$ cat src/rtl/bmp_stage_seq_pkg.sv
// Shared definitions for the bitmap stage sequencer: state encoding, widths
// and memory geometry used by the engines.
package bmp_stage_seq_pkg;

    localparam int ADDR_WIDTH      = 20;
    localparam int BYTE_WIDTH      = 8;
    localparam logic [ADDR_WIDTH-1:0] INIT_ADDR = '0;

    localparam int SEQ_STAGE_IDX_W = 3;
    localparam int SEQ_MAX_STAGES  = 8;

    typedef enum logic [2:0] {
        SEQ_IDLE   = 3'd0,
        SEQ_LAUNCH = 3'd1,
        SEQ_RUN    = 3'd2,
        SEQ_DRAIN  = 3'd3,
        SEQ_FINISH = 3'd4,
        SEQ_ERR    = 3'd5
    } seq_state_t;

endpackage

$ cat src/rtl/bmp_stage_seq_mem_mux.sv
// Combinational router for the shared memory port: forwards the selected
// engine's request when route_en is high, otherwise drives an idle port.
module seq_mem_mux #(
    parameter int NUM_STAGES = 2,
    parameter int ADDR_WIDTH = bmp_stage_seq_pkg::ADDR_WIDTH,
    parameter int BYTE_WIDTH = bmp_stage_seq_pkg::BYTE_WIDTH
) (
    input  logic [bmp_stage_seq_pkg::SEQ_STAGE_IDX_W-1:0] cur_stage,
    input  logic                                          route_en,
    input  logic [NUM_STAGES-1:0]                         stg_ren,
    input  logic [NUM_STAGES-1:0]                         stg_wen,
    input  logic [NUM_STAGES*ADDR_WIDTH-1:0]              stg_addr,
    input  logic [NUM_STAGES*BYTE_WIDTH-1:0]              stg_wdata,
    output logic                                          mem_ren,
    output logic                                          mem_wen,
    output logic [ADDR_WIDTH-1:0]                         mem_addr,
    output logic [BYTE_WIDTH-1:0]                         mem_wdata
);
    import bmp_stage_seq_pkg::*;

    always_comb begin
        mem_ren   = 1'b0;
        mem_wen   = 1'b0;
        mem_addr  = '0;
        mem_wdata = '0;
        for (int k = 0; k < NUM_STAGES; k++) begin
            if (route_en && (cur_stage == SEQ_STAGE_IDX_W'(k))) begin
                mem_ren   = stg_ren[k];
                mem_wen   = stg_wen[k];
                mem_addr  = stg_addr[k*ADDR_WIDTH +: ADDR_WIDTH];
                mem_wdata = stg_wdata[k*BYTE_WIDTH +: BYTE_WIDTH];
            end
        end
    end

endmodule

$ cat src/rtl/bmp_stage_seq.sv
// Sequencer that launches the enabled image engines in order, owns the shared
// memory port and watches for hung engines. SEQ_PERF_CNT_EN adds perf_cycles.
module bmp_stage_seq #(
    parameter int NUM_STAGES     = 2,
    parameter int ADDR_WIDTH     = bmp_stage_seq_pkg::ADDR_WIDTH,
    parameter int BYTE_WIDTH     = bmp_stage_seq_pkg::BYTE_WIDTH,
    parameter int TIMEOUT_CYCLES = 1048576
) (
    input  logic                                          clk,
    input  logic                                          rst_n,
    input  logic                                          start,
    input  logic                                          abort,
    input  logic [NUM_STAGES-1:0]                         stage_mask,
    output logic [NUM_STAGES-1:0]                         stg_start,
    input  logic [NUM_STAGES-1:0]                         stg_done,
    input  logic [NUM_STAGES-1:0]                         stg_ren,
    input  logic [NUM_STAGES-1:0]                         stg_wen,
    input  logic [NUM_STAGES*ADDR_WIDTH-1:0]              stg_addr,
    input  logic [NUM_STAGES*BYTE_WIDTH-1:0]              stg_wdata,
    output logic [BYTE_WIDTH-1:0]                         stg_rdata,
    output logic                                          mem_ren,
    output logic                                          mem_wen,
    output logic [ADDR_WIDTH-1:0]                         mem_addr,
    output logic [BYTE_WIDTH-1:0]                         mem_wdata,
    input  logic [BYTE_WIDTH-1:0]                         mem_rdata,
    output logic                                          busy,
    output logic                                          done,
    output logic                                          error,
    output logic [bmp_stage_seq_pkg::SEQ_STAGE_IDX_W-1:0] cur_stage
`ifdef SEQ_PERF_CNT_EN
    ,
    output logic [31:0]                                   perf_cycles
`endif
);
    import bmp_stage_seq_pkg::*;

    localparam int WD_W = $clog2(TIMEOUT_CYCLES) + 1;
    localparam logic [WD_W-1:0] WD_LAST = WD_W'(TIMEOUT_CYCLES - 1);

    seq_state_t                  state;
    logic [NUM_STAGES-1:0]       mask_q;
    logic [WD_W-1:0]             wdog;
    logic                        done_prev;
    logic [SEQ_MAX_STAGES-1:0]   done_ext;
    logic                        cur_done;
    logic                        rise;
    logic                        first_vld;
    logic                        next_vld;
    logic [SEQ_STAGE_IDX_W-1:0]  first_idx;
    logic [SEQ_STAGE_IDX_W-1:0]  next_idx;

    function automatic logic [NUM_STAGES-1:0] stage_onehot(input logic [SEQ_STAGE_IDX_W-1:0] idx);
        logic [NUM_STAGES-1:0] oh;
        oh = '0;
        for (int k = 0; k < NUM_STAGES; k++) begin
            oh[k] = (idx == SEQ_STAGE_IDX_W'(k));
        end
        return oh;
    endfunction

    // Widen the done bus so a 3-bit stage index can always address it.
    always_comb begin
        done_ext = '0;
        done_ext[NUM_STAGES-1:0] = stg_done;
    end

    assign cur_done = done_ext[cur_stage];
    assign rise     = cur_done & ~done_prev;

    // Descending scan leaves the lowest qualifying bit in each result.
    always_comb begin
        first_vld = 1'b0;
        first_idx = '0;
        next_vld  = 1'b0;
        next_idx  = '0;
        for (int k = NUM_STAGES - 1; k >= 0; k--) begin
            if (stage_mask[k]) begin
                first_vld = 1'b1;
                first_idx = SEQ_STAGE_IDX_W'(k);
            end
            if (mask_q[k] && (SEQ_STAGE_IDX_W'(k) > cur_stage)) begin
                next_vld = 1'b1;
                next_idx = SEQ_STAGE_IDX_W'(k);
            end
        end
    end

    always_ff @(posedge clk or negedge rst_n) begin
        if (!rst_n) begin
            state     <= SEQ_IDLE;
            mask_q    <= '0;
            wdog      <= '0;
            done_prev <= 1'b0;
            cur_stage <= '0;
            stg_start <= '0;
            busy      <= 1'b0;
            done      <= 1'b0;
            error     <= 1'b0;
        end else begin
            stg_start <= '0;
            done      <= 1'b0;
            if (abort) begin
                state     <= SEQ_IDLE;
                busy      <= 1'b0;
                cur_stage <= '0;
                wdog      <= '0;
            end else begin
                case (state)
                    SEQ_IDLE, SEQ_ERR: begin
                        if (start) begin
                            mask_q <= stage_mask;
                            error  <= 1'b0;
                            wdog   <= '0;
                            busy   <= 1'b1;
                            if (first_vld) begin
                                state     <= SEQ_LAUNCH;
                                cur_stage <= first_idx;
                                stg_start <= stage_onehot(first_idx);
                            end else begin
                                state     <= SEQ_FINISH;
                                cur_stage <= '0;
                                done      <= 1'b1;
                            end
                        end
                    end
                    SEQ_LAUNCH: begin
                        // A done level already high here must fall before it counts.
                        done_prev <= cur_done;
                        state     <= SEQ_RUN;
                    end
                    SEQ_RUN: begin
                        done_prev <= cur_done;
                        wdog      <= wdog + 1'b1;
                        if (rise) begin
                            state <= SEQ_DRAIN;
                        end else if (wdog == WD_LAST) begin
                            state     <= SEQ_ERR;
                            error     <= 1'b1;
                            busy      <= 1'b0;
                            cur_stage <= '0;
                            wdog      <= '0;
                        end
                    end
                    SEQ_DRAIN: begin
                        wdog <= '0;
                        if (next_vld) begin
                            state     <= SEQ_LAUNCH;
                            cur_stage <= next_idx;
                            stg_start <= stage_onehot(next_idx);
                        end else begin
                            state     <= SEQ_FINISH;
                            cur_stage <= '0;
                            done      <= 1'b1;
                        end
                    end
                    SEQ_FINISH: begin
                        state <= SEQ_IDLE;
                        busy  <= 1'b0;
                    end
                    default: begin
                        state <= SEQ_IDLE;
                        busy  <= 1'b0;
                    end
                endcase
            end
        end
    end

    seq_mem_mux #(
        .NUM_STAGES (NUM_STAGES),
        .ADDR_WIDTH (ADDR_WIDTH),
        .BYTE_WIDTH (BYTE_WIDTH)
    ) u_mem_mux (
        .cur_stage (cur_stage),
        .route_en  (state == SEQ_RUN),
        .stg_ren   (stg_ren),
        .stg_wen   (stg_wen),
        .stg_addr  (stg_addr),
        .stg_wdata (stg_wdata),
        .mem_ren   (mem_ren),
        .mem_wen   (mem_wen),
        .mem_addr  (mem_addr),
        .mem_wdata (mem_wdata)
    );

    assign stg_rdata = mem_rdata;

`ifdef SEQ_PERF_CNT_EN
    function automatic logic [31:0] sat_inc32(input logic [31:0] v);
        return (v == 32'hFFFF_FFFF) ? v : v + 32'd1;
    endfunction

    always_ff @(posedge clk or negedge rst_n) begin
        if (!rst_n) begin
            perf_cycles <= '0;
        end else if (!abort && start && ((state == SEQ_IDLE) || (state == SEQ_ERR))) begin
            perf_cycles <= '0;
        end else if (busy) begin
            perf_cycles <= sat_inc32(perf_cycles);
        end
    end
`endif

endmodule

$ cat config.mk
export PLATFORM = ihp-sg13g2
export DESIGN_NAME = bmp_stage_seq
export DESIGN_NICKNAME = d
export VERILOG_FILES = /design/src/rtl/bmp_stage_seq_pkg.sv /design/src/rtl/bmp_stage_seq_mem_mux.sv /design/src/rtl/bmp_stage_seq.sv
export SDC_FILE = /design/constraint.sdc
export NUM_CORES = 1
export LEC_CHECK = 0
export ABC_AREA = 1
export CAP_MARGIN = 10
export CELL_PAD_IN_SITES_DETAIL_PLACEMENT = 1
export CELL_PAD_IN_SITES_GLOBAL_PLACEMENT = 1
export CORE_MARGIN = 35
export CORE_UTILIZATION = 45
export CTS_BUF_LIST = sg13g2_buf_8
export CTS_CLUSTER_SIZE = 6
export DETAILED_ROUTE_END_ITERATION = 7
export DONT_BUFFER_PORTS = 1
export PLACE_DENSITY = 0.92
export SLEW_MARGIN = 10
export SYNTH_ARGS = -nofsm -noshare
export SYNTH_HDL_FRONTEND = slang
export SYNTH_SLANG_ARGS = --single-unit
export TNS_END_PERCENT = 10
$ cat constraint.sdc
create_clock -name clk -period 2.5 [get_ports clk]
set_input_delay 0.125 -clock clk [delete_from_list [all_inputs] [get_ports clk]]
set_output_delay 0.125 -clock clk [all_outputs]
set_load 0.01 [all_outputs]
==> impl_metrics.py, run 1 <==
metrics = {
    "cts": {
        "cts_made_buffers": 9,
        "holdBufCountCts": 0,
        "cts.path.max_buffers": 2,
        "cts-root-buf": "buf_8",
        "cts.sinks": 32,
        "clkTransAtPathRegs_ns": 0.02,
        "cts_tree": "built",
        "htreeDepth": 3,
        "insertion_delay_ns": 0.17,
    },
    "synth": {
        "synthCells": 325,
        "ys_seq_area_frac": 0.413,
        "synth_comb_area_leader": "simple AND/OR/NAND/NOR gates",
        "synth_xor_area_frac": 0,
        "synth-seq-cells": 32,
        "yosys_warnings": 1,
        "syn_avg_cell_area_um2": 11.7,
        "synth_compound_area_frac": 0.180,
        "synth_cell_type_count": 17,
        "synthMuxAreaShare": 0,
        "syn-cell-area_um2": 3800,
        "synthSimpleGateAreaFrac": 0.256,
    },
    "timing": {
        "grt_setup_unrepaired": "false",
        "fmax_mhz": 466,
        "hold-worst-slack_ns": 0.0458,
        "hold_viol": 0,
        "fin_skew_ns": 0.00386,
        "worst_slew_pin_slew_ns": 0.373,
        "fanout_violations": 0,
        "final-setup-viol-count": 0,
        "fin_crit_ns": 2.15,
        "relSlewSlack": 0.851,
        "slew_viol_final": 0,
        "tns_ns": 0,
        "fin_crit_sh": 0.858,
    },
    "global_routing": {
        "grt_usage": 0.0561,
        "grt_overflow_total": 0,
        "antenna_found_initial": 0,
        "grt_max_degree": 33,
        "grt_pass1_wl_mm": 15.8,
        "grt_pass1_vias": 1996,
    },
    "pwr": {
        "ir_drop_mv": 2.95,
        "power_density_nw_per_um2": 397,
        "power.leakage_nw": 223,
        "power_mw": 1.59,
    },
    "drt": {
        "drt_iter0_markers": 144,
        "ant_nets": 0,
        "viasPerCell": 6.14,
        "first_pass_iters": 4,
        "drc": 0,
        "vias": 2025,
        "wire_per_inst_um": 33.5,
        "finalWirelength_mm": 11.1,
    },
    "placed_design": {
        "dp_cells": 319,
        "hpwl_mm": 9.07,
        "numPortBuffers": 0,
        "gp_congestion": 0.607,
    },
    "setup_path": {
        "arrival_ns": 2.19,
        "worstSetupPathType": "reg -> reg",
        "crit_fanout": 5,
        "end_kind": "register",
        "cp.required_ns": 2.55,
        "critPathLaunchType": "register",
    },
    "floorplan": {
        "die_h_um": 162,
        "start_util": 0.477,
        "io_pins": 122,
        "taps": 0,
        "die_w_um": 162,
        "core-area_um2": 7970,
        "fp.dieArea_um2": 26200,
        "num_rows": 23,
    },
    "finish": {
        "nets": 408,
        "n_antenna_cell": 0,
        "final_cell_mix": "inv_1 (79), nand2_1 (60), o21ai_1 (56), dfrbpq_1 (32), nor2_1 (26)",
        "layout_commonest_cell": "inv_1",
        "layoutNonFillerInstCount": 330,
        "area_growth_pct": 5.01,
        "layout-drive-gt1-share": 0.0515,
    },
    "min_path": {
        "hold_class": "in -> reg",
    },
    "flow_run": {
        "cap_violations": 0,
    },
    "status": {
        "status": "completed",
    },
}
stage by stage:
step,worst slack (ns),utilization,instance area (um2)
6_report,0.354,0.501,3990
5_1_grt,0.106,0.501,3990
4_1_cts,0.271,0.498,3970
3_5_place_dp,0.344,0.471,3760
3_3_place_gp,0.521,0.471,3760
2_1_floorplan,0.711,-,3810
cells by family after synthesis:
| logic type | after synthesis |
|---|---|
| AO/OA/AOI/OAI | 74 |
| buffers and inverters | 98 |
| flip-flops | 32 |
| other | 1 |
| AND/OR/NAND/NOR | 120 |
final timing paths:
| check | startpoint | endpoint | slack [ns] | cells after the start |
|---|---|---|---|---|
| min reg2reg | done_prev$_DFFE_PN0P_ | done_prev$_DFFE_PN0P_ | 0.31 | 2 |
| max reg2reg | wdog[0]$_DFFE_PN0P_ | state[2]$_DFFE_PN0P_ | 0.35 | 14 |
| max in group asynchronous | rst_n | wdog[1]$_DFFE_PN0P_ | 2.41 | 0 |
| max | wdog[0]$_DFFE_PN0P_ | state[2]$_DFFE_PN0P_ | 0.35 | 14 |
| min | stage_mask[0] | stg_start[0]$_DFF_PN0_ | 0.05 | 1 |
| min in group asynchronous | rst_n | wdog[18]$_DFFE_PN0P_ | 0.06 | 0 |
synthesized netlist by cell type, drive strengths merged:
master | n | area share
inv | 79 | 0.11
tielo | 1 | 0.0019
dfrbpq | 32 | 0.41
buf | 19 | 0.036
o21ai | 56 | 0.13
nand4 | 4 | 0.011
a21oi | 14 | 0.033
nor3 | 6 | 0.022
a21o | 2 | 0.0067
nand3 | 16 | 0.038
nor2b | 2 | 0.0048
nand2b | 3 | 0.0072
nor2 | 26 | 0.050
a22oi | 2 | 0.0057
nand2 | 63 | 0.12
per-layer routing:
| metal | GRT usage | wire (um) | vias to the layer above |
|---|---|---|---|
| Metal2 | 0.147 | 6030 | 943 |
| Metal1 | - | - | 1031 |
| Metal4 | 0.000168 | 176 | 0 |
| Metal3 | 0.0841 | 4840 | 51 |
| Metal5 | 0 | 0 | - |
state kept, by name (all words and copies together), names as in the netlist:
signal / flops
mask_q: 1
wdog: 21
busy: 1
cur_stage: 1
done: 1
stg_start: 2
done_prev: 1
error: 1
state: 3
worst max-delay path, cell delays in order (launching register included):
cell	delay, ns
dfrbpq_1	0.19
nand2_2	0.09
nor3_2	0.12
nand4_1	0.14
buf_4	0.12
nor3_2	0.11
nand4_1	0.21
nor3_2	0.17
nand4_1	0.26
nor3_2	0.16
nand3_1	0.18
nand3_1	0.14
nand2_2	0.07
nand2_2	0.04
nand2_1	0.05
layout make-up:
class                           instances  area (um2)
Fill cell                             618        3980
Multi-Input combinational cell        194        1660
Sequential cell                        32        1570
Inverter                               79         430
Clock buffer                            9         212
Timing Repair Buffer                   14         109
Tie cell                                2        14.5
report_power, final:
part / internal [mW] / switching, mW
Clock: 0.263 / 0.141
Sequential: 0.781 / 0.0347
Combinational: 0.0927 / 0.273
repair_timing:
action	in CTS	in global routing
resized for setup	0	0
setup endpoints to repair	0	3
setup buffers	0	2
Power figures use the tool's default switching activity.
==> run 2: changes to the inputs <==
--- a/config.mk
+++ b/config.mk
@@ -15,7 +15,7 @@
 export CTS_CLUSTER_SIZE = 6
 export DETAILED_ROUTE_END_ITERATION = 7
 export DONT_BUFFER_PORTS = 1
-export PLACE_DENSITY = 0.92
+export PLACE_DENSITY = 0.9
 export SLEW_MARGIN = 10
 export SYNTH_ARGS = -nofsm -noshare
 export SYNTH_HDL_FRONTEND = slang
==> impl_metrics.py, run 2 (same netlist as run 1, synthesis figures left out) <==
metrics = {
    "floorplan": {
        "io_pins": 122,
        "die_h_um": 162,
        "fp.dieArea_um2": 26200,
        "core-area_um2": 7970,
        "num_rows": 23,
        "start_util": 0.477,
        "taps": 0,
        "die_w_um": 162,
    },
    "timing": {
        "hold_viol": 0,
        "fmax_mhz": 470,
        "tns_ns": 0,
        "fin_crit_ns": 2.13,
        "fanout_violations": 0,
        "final-setup-viol-count": 0,
        "setup_slack_ns": 0.374,
        "slew_viol_final": 0,
        "grt_setup_unrepaired": "false",
        "hold-worst-slack_ns": 0.0574,
        "worst_slew_pin_slew_ns": 0.365,
        "fin_crit_sh": 0.850,
        "fin_skew_ns": 0.00408,
        "relSlewSlack": 0.854,
    },
    "setup_path": {
        "startpoint": "wdog[0]$_DFFE_PN0P_",
        "cp.required_ns": 2.55,
        "crit_fanout": 4,
        "r2r-start": "wdog[0]$_DFFE_PN0P_",
        "crit_top_cell": "nor3_2",
        "critPathBufInv": 0,
        "end_kind": "register",
        "path_cells": "nand2_2, nor3_2, nand4_1, nor3_2, nand4_1, nor3_2, nand4_1, nor3_2, nand3_1, nand3_1, nand3_1, nand2_1",
        "cp_slowest_cell": "nand4_1",
        "worstSetupPathType": "reg -> reg",
        "path_delay_family": "simple AND/OR/NAND/NOR gates",
        "worst_path_largest_cell_delay_ns": 0.24,
        "critPathLaunchType": "register",
        "arrival_ns": 2.18,
    },
    "finish": {
        "layout_commonest_cell": "inv_1",
        "n_antenna_cell": 0,
        "area_growth_pct": 4.82,
        "largest_register_ffs": 21,
        "nets": 408,
        "top_register": "wdog",
        "reg.largest.list": "wdog (21), state (3), stg_start (2)",
        "final_cell_mix": "inv_1 (79), nand2_1 (60), o21ai_1 (56), dfrbpq_1 (32), nor2_1 (26)",
        "postLayoutCellArea_um2": 3980,
        "layoutNonFillerInstCount": 330,
        "layout-drive-gt1-share": 0.0485,
    },
    "min_path": {
        "hold_class": "in -> async",
    },
    "drt": {
        "vias": 1960,
        "wire_per_inst_um": 32.5,
        "viasPerCell": 5.94,
        "ant_nets": 0,
        "drt_iter0_markers": 121,
        "drc": 0,
        "first_pass_iters": 4,
        "finalWirelength_mm": 10.7,
    },
    "pwr": {
        "power_density_nw_per_um2": 398,
        "ir_drop_mv": 3.88,
        "power.leakage_nw": 224,
    },
    "cts": {
        "cts-resized-gates": 0,
        "insertion_delay_ns": 0.17,
        "cts_made_buffers": 9,
        "cts_tree": "built",
        "clkTransAtPathRegs_ns": 0.03,
        "holdBufCountCts": 0,
        "cts-root-buf": "buf_8",
        "htreeDepth": 3,
        "cts.path.max_buffers": 2,
        "cts.sinks": 32,
    },
    "placed_design": {
        "hpwl_mm": 9.13,
        "dp_cells": 320,
        "placed_area_um2": 3760,
        "numPortBuffers": 0,
        "pre_cts_ws_ns": 0.309,
        "gp_congestion": 0.607,
    },
    "status": {
        "status": "completed",
    },
    "flow_run": {
        "cap_violations": 0,
    },
    "global_routing": {
        "grt_pass1_wl_mm": 15.1,
        "grt_max_degree": 33,
        "grt_pass1_vias": 1992,
        "grt_overflow_total": 0,
        "antenna_found_initial": 0,
        "grt_usage": 0.0543,
    },
}
run 2: worst paths after layout:
kind                            cells past startpoint  slack, ns                      to
worst max-delay path                               12       0.37    state[2]$_DFFE_PN0P_
worst min-delay path                                0       0.06     wdog[5]$_DFFE_PN0P_
worst max register to register                     12       0.37    state[2]$_DFFE_PN0P_
worst min register to register                      2       0.29    wdog[12]$_DFFE_PN0P_
max in group asynchronous                           0       2.41    wdog[16]$_DFFE_PN0P_
min in group clk                                    1       0.06  stg_start[0]$_DFF_PN0_
run 2: worst register-to-register path, delay by kind of cell, from the launching register on:
family / cells / stage delay [ns]
flip-flops: 1 / 0.20
AND/OR/NAND/NOR: 12 / 1.82
run 2: power breakdown:
part | switching, mW | total, mW | internal, mW
combinational | 0.269 | 0.362 | 0.0934
sequential | 0.0371 | 0.819 | 0.781
clock | 0.140 | 0.404 | 0.263
total | 0.446 | 1.58 | 1.14
run 2: metal layers:
layer | vias to the layer above | GRT usage | routed length, um
Metal1 | 1033 | - | -
Metal2 | 913 | 0.132 | 5480
Metal3 | 14 | 0.0899 | 5130
Metal4 | 0 | 0 | 119
Metal5 | - | 0 | 0
run 2: what timing repair did:
action,4_1_cts,5_1_grt
setup buffers,0,1
hold endpoints to repair,0,0
endpoints found under the setup margin,0,1
run 2: area by class of cell:
type	instances	area, um2
clock buffers	9	212
fillers	622	3990
inverters	79	430
multi-input cells	194	1660
flip-flops and latches	32	1570
tie cells	2	14.5
repair buffers	14	102
run 2: metrics by stage:
| stage | total power [mW] | util |
|---|---|---|
| 6_report | 1.58 | 0.500 |
| 5_1_grt | 1.66 | 0.500 |
| 4_1_cts | 1.59 | 0.499 |
| 3_5_place_dp | 1.18 | 0.472 |
| 3_3_place_gp | 1.17 | 0.472 |
| 2_1_floorplan | 1.07 | - |
